<file path="src/rtl/spi_pkg.sv">
// Shared SPI datapath definitions: default word width and shift-direction encoding.
package spi_pkg;

    localparam int unsigned SPI_WORD_W = 8;

    typedef enum logic {
        MSB_FIRST = 1'b0,
        LSB_FIRST = 1'b1
    } shift_dir_e;

endpackage

</file>
<file path="src/rtl/shift_bit_counter.sv">
// Modulo-N bit counter with a terminal-count flag; reusable by the SPI controller.
module shift_bit_counter #(
    parameter int unsigned modulus = 8,
    parameter int unsigned cnt_w   = (modulus > 1) ? $clog2(modulus) : 1
) (
    input  logic clk,
    input  logic rst,
    input  logic en,
    output logic terminal
);

    localparam logic [cnt_w-1:0] LAST = cnt_w'(modulus - 1);

    logic [cnt_w-1:0] count;

    always_ff @(posedge clk or posedge rst) begin
        if (rst) begin
            count <= '0;
        end else if (en) begin
            count <= (count == LAST) ? '0 : count + 1'b1;
        end
    end

    assign terminal = (count == LAST);

endmodule

</file>
<file path="src/rtl/shift_reg_n.sv">
// Serial-in/parallel-out shift register with serial-out tap and word-complete strobe.
module shift_reg_n
    import spi_pkg::*;
#(
    parameter int unsigned           data_width  = SPI_WORD_W,
    parameter bit                    lsb_first   = 1'b0,
    parameter logic [data_width-1:0] reset_value = '0
) (
    input  logic                  clk,
    input  logic                  rstn,
    input  logic                  shift_en,
    input  logic                  data_in,
    output logic [data_width-1:0] data_out,
    output logic                  serial_out,
    output logic                  word_valid
);

    localparam shift_dir_e DIR = lsb_first ? LSB_FIRST : MSB_FIRST;

    logic [data_width-1:0] shifted;
    logic                  last_bit;

    shift_bit_counter #(
        .modulus (data_width),
        .cnt_w   ($clog2(data_width))
    ) u_bit_counter (
        .clk      (clk),
        .rst      (rstn),
        .en       (shift_en),
        .terminal (last_bit)
    );

    always_comb begin
        shifted = data_out;
        if (DIR == LSB_FIRST) begin
            shifted = {data_in, data_out[data_width-1:1]};
        end else begin
            shifted = {data_out[data_width-2:0], data_in};
        end
    end

    // The strobe lands on the same edge that writes the final bit, so it
    // coincides with data_out holding the complete word.
    always_ff @(posedge clk or posedge rstn) begin
        if (rstn) begin
            data_out   <= reset_value;
            word_valid <= 1'b0;
        end else begin
            word_valid <= shift_en & last_bit;
            if (shift_en) begin
                data_out <= shifted;
            end
        end
    end

    assign serial_out = (DIR == LSB_FIRST) ? data_out[0] : data_out[data_width-1];

endmodule

</file>
<file path="config.mk">
export PLATFORM = asap7
export DESIGN_NAME = shift_reg_n
export DESIGN_NICKNAME = d
export VERILOG_FILES = /design/src/rtl/spi_pkg.sv /design/src/rtl/shift_bit_counter.sv /design/src/rtl/shift_reg_n.sv
export SDC_FILE = /design/constraint.sdc
export NUM_CORES = 1
export LEC_CHECK = 0
export BUFFER_PORTS_ARGS = -buffer_cell BUFx4_ASAP7_75t_R
export CORE_AREA = 1 1 5.5 5.7
export CORNER = TC
export DETAILED_ROUTE_END_ITERATION = 7
export DIE_AREA = 0 0 6.5 6.7
export SETUP_SLACK_MARGIN = 20.0
export SLEW_MARGIN = 20
export SYNTH_ARGS = -nofsm -noshare
export SYNTH_HDL_FRONTEND = slang
export SYNTH_SLANG_ARGS = --single-unit
export TNS_END_PERCENT = 1
</file>
<file path="constraint.sdc">
# times in ps, capacitances in fF
create_clock -name clk -period 455 [get_ports clk]
set_clock_uncertainty 10 [all_clocks]
set_input_delay 45.5 -clock clk [delete_from_list [all_inputs] [get_ports clk]]
set_output_delay 45.5 -clock clk [all_outputs]
set_load 1 [all_outputs]
</file>
After elaboration in Yosys (flattened, before gate mapping)
Index checks and enable logic that the tools add are counted.
{"block": "totals", "register_bits": 12, "inputBits": 4, "out_inout_bits": 10, "elab_cells": 7}
{"block": "classes", "addsub": 1, "eq_ne": 1, "muxes": 1, "bitwise": 1}
{"operator": "$add 3x1->3 const B", "n": 1}
{"operator": "$eq 3x3->1 const B", "n": 1}
{"operator": "$mux 3", "n": 1}
{"operator": "$and 1x1->1", "n": 1}

Logic depth before layout (Yosys ltp)
Gate-level depths: netlist of run 1.
{"block": "logic_depth", "ltp_word": 2, "ltp_mapped": 4, "depth_no_buf": 3}

By module
A second synthesis of run 1 with hierarchy kept.
{"block": "hier_totals", "cells_unflattened": 54, "hier_area_um2": 7.990}
{"mod": "shift_reg_n", "n_inst": 1, "cells_per_inst": 41, "area_per_inst_um2": 5.963, "seq_area_each_um2": 3.412}
{"mod": "shift_bit_counter", "n_inst": 1, "cells_per_inst": 13, "area_per_inst_um2": 2.027, "seq_area_each_um2": 1.137}

Worst setup path before layout of run 1
Ideal clock, no wire load.
{"block": "synth_timing", "kind": "input to register", "startpoint": "in shift_en", "endpoint": "reg u_bit_counter.count[2]", "setup_ps": 18.9, "t_arrival_ps": 142.3, "required_ps": 426.1, "path_slack_ps": 283.9, "cell_stages": 4, "n_path_buf": 1, "cell_sequence": "BUFx6f > INVx5 > OR3x1 > XOR2x2"}
{"element": "start, declared", "line": "shift_reg_n.sv:11", "text": "input logic shift_en,"}
{"element": "end signal, assigned", "line": "shift_bit_counter.sv:20", "text": "count <= (count == LAST) ? '0 : count + 1'b1;"}
{"element": "end, declared", "line": "shift_bit_counter.sv:14", "text": "logic [cnt_w-1:0] count;"}

Final worst setup path of run 1
{"block": "layout_timing", "startpoint": "reg data_out[0]", "endpoint": "out data_out[0]"}
{"element": "start, declared", "line": "shift_reg_n.sv:13", "text": "output logic [data_width-1:0] data_out,"}
{"element": "start signal, assigned", "line": "shift_reg_n.sv:46", "text": "data_out <= reset_value;"}
{"element": "start signal, assigned", "line": "shift_reg_n.sv:51", "text": "data_out <= shifted;"}
No word-level cell between the ends.

==> flow_summary.toml, run 1 <==
[status]
status = "complete, no violations"

[clock_tree]
cts_resized = 0
clockRootBuffer = "BUFx2"
h-tree-depth = 1
cts_buffers = 3
cts_tree = "done"
clk_path_buf_depth = 2
cts_setup_buffers = 0
path_clk_slew_ps = 23
hold_buffers = 0
insertion_delay_ps = 40
clock-sinks = 12

[drt]
wl_m3_um = 48
viasPerCell = 4.130
dr.pass1.iters = 2
totalWireLength_um = 107
post_drt_wl_per_cell_um = 0.9907
wl_m4_um = 7
drt_iter0_markers = 4
ant_nets = 0
wl_m2_um = 42
vias = 446
drc = 0

[logic_synthesis]
netlist-cell-type-count = 15
synth_area_leaders = "DFFASRHQNx1 59%, OA21x2 11%, NAND2x1 9.1%"
syn_area_um2 = 7.654
synth_top_area_frac = 0.5943
synth_seq_cells = 12
synth-seq-area-share = 0.5943
synth_area_leader_cell = "DFFASRHQNx1"
ys_warn_count = 1
syn_area_per_cell_um2 = 0.1562
synth_cells = 49

[place]
placed_cells = 104
place_ws_ps = 255.5
place.gp.congestion = 0.4822
detailed_place_hpwl_um = 81.30
port_buffers = 13

[finish]
area.growth.synth_to_final_pct = 37.72
fin_nets = 79
fin_cells = 108
final_cell_mix = "13 x BUFx4, 12 x DFFASRHQNx1, 12 x TIEHIx1"
layout_commonest_cell = "BUFx4"
n_antenna_cell = 0
drive_gt1_frac = 0.3919
fillerInstances = 116

[sta]
max_clock_freq_mhz = 4794
tns_ps = 0
rsz0062_at_grt = "no"
post-route-min-period_ps = 208.6
fin_ws_ps = 246.4
finalCritPeriodShare = 0.4584
drv_slew = 0
max_slew_margin = 0.6829
worstMarginPinSlew_ps = 101.5
hold_viol = 0
finalSetupViolCount = 0

[power]
p_comb_frac = 0.271
power.internal_mw = 0.06944
power_mw = 0.09532
leakagePower_nw = 7.097
p_clk_frac = 0.256
switchingPower_mw = 0.02587
powerDensity_mw_per_mm2 = 9042
power.share.switching = 0.2714
p_seq_frac = 0.472
max-vdd-ir-drop_mv = 2.993

[floorplanning]
die_w_um = 6.500
fp-row-count = 17
dieArea_um2 = 43.55
ios = 14
start_util = 0.3766
core_um2 = 20.32
die_h_um = 6.700

[worst_setup_path]
path_delay_family = "flip-flops"
required_ps = 400
critical_path.cell_chain = "INVx1 -> BUFx4"
cp_slowest_cell = "DFFASRHQNx1"
critPathMaxStageDelay_ps = 73
cp_max_fo = 3
cp-start-kind = "flop"
cp.arrival_ps = 153
endpoint_kind = "output port"
worstSetupPathType = "flop to output port"
timing.critical_path.buf_inv = 2

[grt]
grt_max_degree = 17
grt-ovfl-total = 0
grt.total_usage = 0.03512
grt_pass1_vias = 454
grt_pass1_wl_um = 187

[flow_run]
cap_viol_max_count = 0

[worst_hold_path]
hp-class = "input pin to asynchronous set/reset pin"
cells by family (layout without fill, tap and decap cells):
logic type / count (synthesis) / after routing / synth area share
other: 1 / 12 / 0.005714
flip-flops: 12 / 12 / 0.5943
buffers and inverters: 14 / 28 / 0.1105
AO/OA/AOI/OAI: 9 / 9 / 0.1219
AND/OR/NAND/NOR: 11 / 11 / 0.1257
XOR/XNOR: 2 / 2 / 0.04190
routing by layer:
metal,GRT usage,vias up,part of all wire
M1,-,179,-
M2,0.06738,236,0.39
M3,0.06312,19,0.45
M4,0.01652,12,0.065
M5,0.02872,0,0.075
M6,0,0,0
M7,0,-,0
worst paths after layout:
check	end	cells after the start	slack (ps)	start
min in group clk	data_out[0]	2	23	data_in
max in group asynchronous	data_out[2]	2	391	rstn
setup reg to reg	u_bit_counter.count[2]	2	278	u_bit_counter.count[0]
setup / recovery	data_out[0]	2	246	data_out[0]
hold reg to reg	word_valid	1	53	u_bit_counter.count[2]
hold / removal	u_bit_counter.count[1]	2	21	rstn
Yosys cell counts (all sizes together):
master,count
DFFASRHQN,12
INV,11
NAND2,8
OA21,8
BUF,3
AND2,1
NOR2,1
OAI21,1
OR3,1
TIEHI,1
XNOR2,1
XOR2,1
stage by stage:
| stage | hold WS [ps] | area [um2] | utilization |
|---|---|---|---|
| after floorplan | 39.10 | 8.136 | - |
| after global placement | 52.62 | 10.15 | 0.4993 |
| after detailed placement | 51.32 | 10.15 | 0.4993 |
| after CTS | 21.80 | 10.54 | 0.5187 |
| after global routing | 19.99 | 10.54 | 0.5187 |
| final | 21.13 | 10.54 | 0.5187 |
cell type report:
class / instances / area, um2 / share of cell area
clock buffers: 4 / 0.3937 / 0.03734
tie cells: 12 / 0.5249 / 0.04979
multi-input cells: 22 / 2.216 / 0.2102
well taps: 34 / 0.9914 / 0.09405
inverters: 11 / 0.5395 / 0.05118
flip-flops and latches: 12 / 4.549 / 0.4315
repair buffers: 13 / 1.327 / 0.1259
flip-flops by register name, indices dropped and copies added (netlist names):
register / flops
data_out: 8
u_bit_counter.count: 3
word_valid: 1
power by group through the flow:
stage | registers [mW] | clock network (mW) | logic [mW]
detailed placement | 0.0457 | 0 | 0.0263
floorplan | 0.0452 | 0 | 0.0188
global placement | 0.0458 | 0 | 0.0260
finish | 0.0450 | 0.0244 | 0.0259
global route | 0.0455 | 0.0258 | 0.0272
CTS | 0.0451 | 0.0249 | 0.0261
Note: power is estimated with default switching activity, not from simulation.
==> run 2, diff against run 1 <==
--- a/config.mk
+++ b/config.mk
@@ -5,11 +5,12 @@
 export SDC_FILE = /design/constraint.sdc
 export NUM_CORES = 1
 export LEC_CHECK = 0
+export ABC_AREA = 1
 export BUFFER_PORTS_ARGS = -buffer_cell BUFx4_ASAP7_75t_R
-export CORE_AREA = 1 1 5.5 5.7
+export CORE_AREA = 1 1 5.7 5.9
 export CORNER = TC
 export DETAILED_ROUTE_END_ITERATION = 7
-export DIE_AREA = 0 0 6.5 6.7
+export DIE_AREA = 0 0 6.7 6.9
 export SETUP_SLACK_MARGIN = 20.0
 export SLEW_MARGIN = 20
 export SYNTH_ARGS = -nofsm -noshare
==> constraint.sdc (replaced) <==
# times in ps, capacitances in fF
create_clock -name clk -period 190 [get_ports clk]
set_clock_uncertainty 10 [all_clocks]
set_input_delay 19 -clock clk [delete_from_list [all_inputs] [get_ports clk]]
set_output_delay 19 -clock clk [all_outputs]
set_load 1 [all_outputs]
==> run 2 against run 1 <==
Effect of this change:
- sequential share of layout area shrank 4.2 points
- core utilization grew 2.9 points
- clock power is 59% higher
- worst hold slack got worse by 19 ps
- synthesized area grew 9.1%
- final area increased by 11%
- routed wire length increased by 10%
- total power is 140% higher
- via count is 15% higher
- flip-flop and latch count unchanged
- die area rose by 6.2%
- largest cell class unchanged
==> flow_summary.toml, run 2 <==
[logic_synthesis]
synth_top_area_frac = 0.5445
syn_area_per_cell_um2 = 0.1576
async_flop_share = 1.000
syn_area_um2 = 8.354
synth_cells = 53
synth_seq_cells = 12
synthFlopType = "DFFASRHQNx1"
netlist_top_cells_count = "12 x DFFASRHQNx1, 12 x INVx1, 8 x NOR2x1"
synth-seq-area-share = 0.5445
netlist-cell-type-count = 14
synth_area_leader_cell = "DFFASRHQNx1"
ys_warn_count = 1
synth_area_leaders = "DFFASRHQNx1 54%, NOR2x1 8.4%, AO21x1 7.3%"

[finish]
n_antenna_cell = 0
fin_nets = 93
largest-register = "data_out"
largestRegisters = "data_out: 8 flops, u_bit_counter.count: 3 flops, word_valid: 1 flops"
drive_gt1_frac = 0.3678
area.growth.synth_to_final_pct = 39.62
largest_register_ff_count = 8
final_cell_mix = "12 x INVx1, 12 x DFFASRHQNx1, 12 x TIEHIx1"

[floorplanning]
die_w_um = 6.700
ios = 14
die_h_um = 6.900
core_um2 = 21.32
dieArea_um2 = 46.23
start_util = 0.3919
fp-row-count = 17

[drt]
totalWireLength_um = 118
drt_iter0_markers = 18
viasPerCell = 4.231
ant_nets = 0
drc = 0
vias = 512
post_drt_wl_per_cell_um = 0.9752
dr.pass1.iters = 3

[worst_setup_path]
cp.arrival_ps = 148
rrSetupSlack_ps = 18
required_ps = 161
endpoint_kind = "output port"
timing.rr.end = "u_bit_counter.count[2]"
cp-start-kind = "flop"
cp-endpoint = "data_out[5]"
worstSetupPathType = "flop to output port"
r2r_start = "u_bit_counter.count[0]"
cp_max_fo = 2
rr_worst_depth = 4
crit_path_start = "data_out[5]"

[sta]
max_clock_freq_mhz = 5663
finalSetupViolCount = 0
hold_viol = 0
rsz0062_at_grt = "yes"
worstMarginPinSlew_ps = 99.09
tns_ps = 0
finalCritPeriodShare = 0.9294
max_slew_margin = 0.6903
post-route-min-period_ps = 176.6
drv_slew = 0

[grt]
grt-ovfl-total = 0
grt_max_degree = 19
grt_use_m2 = 0.07265
grt_util_m3 = 0.06359
grt_pass1_wl_um = 206
grt.total_usage = 0.03647
grt-busiest-layer = "M2"
grt_pass1_vias = 500
grtUsagem4 = 0.02738

[clock_tree]
cts_buffers = 3
clockRootBuffer = "BUFx2"
h-tree-depth = 1
insertion_delay_ps = 40
path_clk_slew_ps = 21
clk_path_buf_depth = 2
cts_tree = "done"
clock-sinks = 12

[worst_hold_path]
worstHoldStart = "shift_en"
hp-class = "input pin to flop"

[power]
p_comb_frac = 0.384
power.share.switching = 0.3440
max-vdd-ir-drop_mv = 4.922
powerDensity_mw_per_mm2 = 19450
switchingPower_mw = 0.07805
leakagePower_nw = 7.651
power_mw = 0.2269
p_clk_frac = 0.171
p_seq_frac = 0.445
power.internal_mw = 0.1488

[status]
status = "complete, no violations"

[flow_run]
cap_viol_max_count = 0

[place]
port_buffers = 13
place.gp.congestion = 0.4869
detailed_place_hpwl_um = 86.30
[run 2: changes by cell type after synthesis, sizes merged]
| cell | delta |
|---|---|
| OR3 | -1 |
| OA21 | -8 |
| NOR2 | +11 |
| OAI21 | -1 |
| AOI21 | +1 |
| INV | +2 |
| NAND2 | -7 |
| AO21 | +8 |
| AND2 | -1 |
[run 2: worst min-delay path by stage]
| stage | end | slack, ps | depth (start not counted) |
|---|---|---|---|
| CTS | u_bit_counter.count[0] | 3 | 2 |
| global placement | data_out[0] | 40 | 2 |
| global route | u_bit_counter.count[0] | 2 | 2 |
| finish | u_bit_counter.count[0] | 3 | 2 |
| floorplan | data_out[0] | 13 | 1 |
| detailed placement | data_out[0] | 41 | 2 |
[run 2: critical path, cell delays in order (launching register included)]
cell and delay (ps):
DFFASRHQNx1 66, INVx1 20, BUFx4f 21
[run 2: cell type report]
class	count	area (um2)
Clock buffer	3	0.2187
Sequential cell	12	4.549
Tap cell	34	0.9914
Inverter	13	0.6124
Fill cell	119	9.652
Tie cell	12	0.5249
Timing Repair Buffer	23	2.216
Multi-Input combinational cell	24	2.552
[run 2: timing repair]
action | in CTS | in global routing
gates resized for setup | 1 | 2
endpoints found under the setup margin | 10 | 10
setup buffers | 7 | 1
hold buffers | 2 | 0
hold endpoints to repair | 13 | 0
[run 2: kinds of logic after synthesis]
family	Yosys count	synth area share
other	1	0.005236
xor gates and xnor gates	2	0.04188
buffers and inverters	16	0.1449
and+or+nand+nor	13	0.1640
AOI/OAI and AO/OA	9	0.09948
DFF	12	0.5445
[run 2: through the flow]
step | hold slack [ps] | instances | worst slack (ps) | util | cell area (um2)
floorplan | 12.60 | 64 | 24.27 | - | 8.835
global placement | 40.29 | 108 | 22.51 | 0.4952 | 10.56
detailed placement | 40.63 | 108 | 18.95 | 0.4952 | 10.56
CTS | 3.247 | 120 | 12.31 | 0.5417 | 11.55
global route | 2.479 | 121 | 8.259 | 0.5472 | 11.66
finish | 2.551 | 121 | 13.41 | 0.5472 | 11.66
[run 2: power by group through the flow]
stage | logic (mW) | registers [mW] | clock network, mW
global placement | 0.0747 | 0.104 | 0
detailed placement | 0.0753 | 0.104 | 0
finish | 0.0871 | 0.101 | 0.0389
global route | 0.0914 | 0.102 | 0.0417
CTS | 0.0865 | 0.101 | 0.0391
floorplan | 0.0586 | 0.102 | 0
[run 2: per-layer routing]
layer / routed length [um] / up-vias
M2: 44 / 279
M3: 57 / 22
M4: 14 / 7
M6: 0 / 0
M5: 2 / 0
M1: - / 204
M7: 0 / -
==> run 3, diff against run 2 <==
--- a/config.mk
+++ b/config.mk
@@ -7,10 +7,10 @@
 export LEC_CHECK = 0
 export ABC_AREA = 1
 export BUFFER_PORTS_ARGS = -buffer_cell BUFx4_ASAP7_75t_R
-export CORE_AREA = 1 1 5.7 5.9
+export CORE_AREA = 1 1 6 6.2
 export CORNER = TC
 export DETAILED_ROUTE_END_ITERATION = 7
-export DIE_AREA = 0 0 6.7 6.9
+export DIE_AREA = 0 0 7 7.2
 export SETUP_SLACK_MARGIN = 20.0
 export SLEW_MARGIN = 20
 export SYNTH_ARGS = -nofsm -noshare
==> run 3 against run 2 <==
Effect of this change:
- final cell count increased by 5.0%
- largest cell class unchanged
- fmax increased by 2.0%
- core utilization decreased by 4.1 points
- combinational power increased by 19%
==> flow_summary.toml, run 3 (synthesis results as in run 2) <==
[clock_tree]
cts_buffers = 3
path_clk_slew_ps = 22
h-tree-depth = 1
clk_path_buf_depth = 2
insertion_delay_ps = 40
cts_tree = "done"
clockRootBuffer = "BUFx2"
clock-sinks = 12

[finish]
largest_register_ff_count = 8
final_cell_mix = "12 x DFFASRHQNx1, 12 x TIEHIx1, 11 x INVx1, 11 x BUFx3, 8 x NOR2x1"
fillerInstances = 125
area.growth.synth_to_final_pct = 46.43
largestRegisters = "data_out: 8 flops, u_bit_counter.count: 3 flops, word_valid: 1 flops"
largest-register = "data_out"
fin_nets = 96
n_antenna_cell = 0
drive_gt1_frac = 0.4066

[power]
p_seq_frac = 0.374
p_comb_frac = 0.401
powerDensity_mw_per_mm2 = 21120
max-vdd-ir-drop_mv = 5.648
power.internal_mw = 0.1756
p_clk_frac = 0.225
power.share.switching = 0.3203
leakagePower_nw = 8.359
switchingPower_mw = 0.08275

[status]
status = "complete, no violations"

[sta]
hold_viol = 0
max_slew_margin = 0.6877
finalCritPeriodShare = 0.9108
rsz0062_at_grt = "yes"
drv_slew = 0
tns_ps = 0
post-route-min-period_ps = 173.0
worstMarginPinSlew_ps = 99.95
finalSetupViolCount = 0
fin_ws_ps = 16.95
max_clock_freq_mhz = 5779

[drt]
drc = 0
viasPerCell = 4.142
dr.pass1.iters = 2
drt_iter0_markers = 25
ant_nets = 0
totalWireLength_um = 120
vias = 526
post_drt_wl_per_cell_um = 0.9449

[floorplanning]
dieArea_um2 = 50.40
fp-row-count = 18
ios = 14
die_h_um = 7.200
core_um2 = 24.14
die_w_um = 7
start_util = 0.3460

[grt]
grt_pass1_vias = 512
grt-ovfl-total = 0
grt_pass1_wl_um = 210
grt.total_usage = 0.03413
grt_max_degree = 19

[worst_setup_path]
cp_max_fo = 2
critPathMaxStageDelay_ps = 63
rr_worst_depth = 4
endpoint_kind = "output port"
cp-start-kind = "flop"
cp_slowest_cell = "DFFASRHQNx1"
critical_path.cell_chain = "INVx1 -> BUFx4"
cp.arrival_ps = 144
worstSetupPathType = "flop to output port"
required_ps = 161

[place]
port_buffers = 13
detailed_place_hpwl_um = 84.80
place_ws_ps = 19.32
place.gp.congestion = 0.4573

[worst_hold_path]
hp-class = "input pin to flop"
whs_path_depth = 2

[flow_run]
cap_viol_max_count = 0
[run 3: final cells by class]
cell class              instances  area [um2]  area share
inverters                      13      0.6269     0.05125
well taps                      36       1.050     0.08582
flip-flops and latches         12       4.549      0.3719
clock buffers                   4      0.3937     0.03218
multi-input cells              24       2.552      0.2086
tie cells                      12      0.5249     0.04291
repair buffers                 26       2.537      0.2074
[run 3: power by group through the flow]
stage	clock, mW	combinational [mW]	sequential [mW]
3_3_place_gp	0	0.0750	0.103
3_5_place_dp	0	0.0755	0.104
5_1_grt	0.0613	0.109	0.0978
4_1_cts	0.0591	0.104	0.0964
6_report	0.0581	0.104	0.0967
2_1_floorplan	0	0.0586	0.102
[run 3: layer usage]
metal | global-route usage | routed length [um] | vias to the layer above | share of wire
M1 | - | - | 212 | -
M2 | 0.06493 | 44 | 283 | 0.37
M3 | 0.06680 | 61 | 20 | 0.51
M4 | 0.01475 | 6 | 11 | 0.050
M5 | 0.02239 | 7 | 0 | 0.058
M6 | 0 | 0 | 0 | 0
M7 | 0 | 0 | - | 0
[run 3: worst paths after layout]
check	start	to	slack, ps
worst min register to register	data_out[2]	data_out[3]	64
worst min-delay path	shift_en	u_bit_counter.count[0]	3
worst max register to register	u_bit_counter.count[0]	u_bit_counter.count[2]	31
worst max-delay path	data_out[7]	data_out[7]	17
min in group asynchronous	rstn	word_valid	12
max in group asynchronous	rstn	data_out[3]	136
[run 3: stage by stage]
| stage | power [mW] | hold slack [ps] | util | cells | cell area [um2] |
|---|---|---|---|---|---|
| floorplan | 0.1610 | 12.60 | - | 64 | 8.835 |
| global placement | 0.1784 | 40.29 | 0.4396 | 110 | 10.61 |
| detailed placement | 0.1793 | 40.62 | 0.4396 | 110 | 10.61 |
| CTS | 0.2597 | 2.116 | 0.5060 | 127 | 12.22 |
| global route | 0.2679 | 3.575 | 0.5066 | 127 | 12.23 |
| finish | 0.2583 | 3.233 | 0.5066 | 127 | 12.23 |
[run 3: worst max-delay path: cells and delay by family (launching register included)]
family / cells / cell delay, ps
flops: 1 / 63
buf+inv: 2 / 41
[run 3: timing repair]
action | CTS | global route
hold endpoints to repair | 13 | 0
resized for setup | 7 | 1
setup buffers | 11 | 0
pin swaps | 0 | 0
setup endpoints to repair | 10 | 9
hold buffers | 2 | 0
cloned | 0 | 0
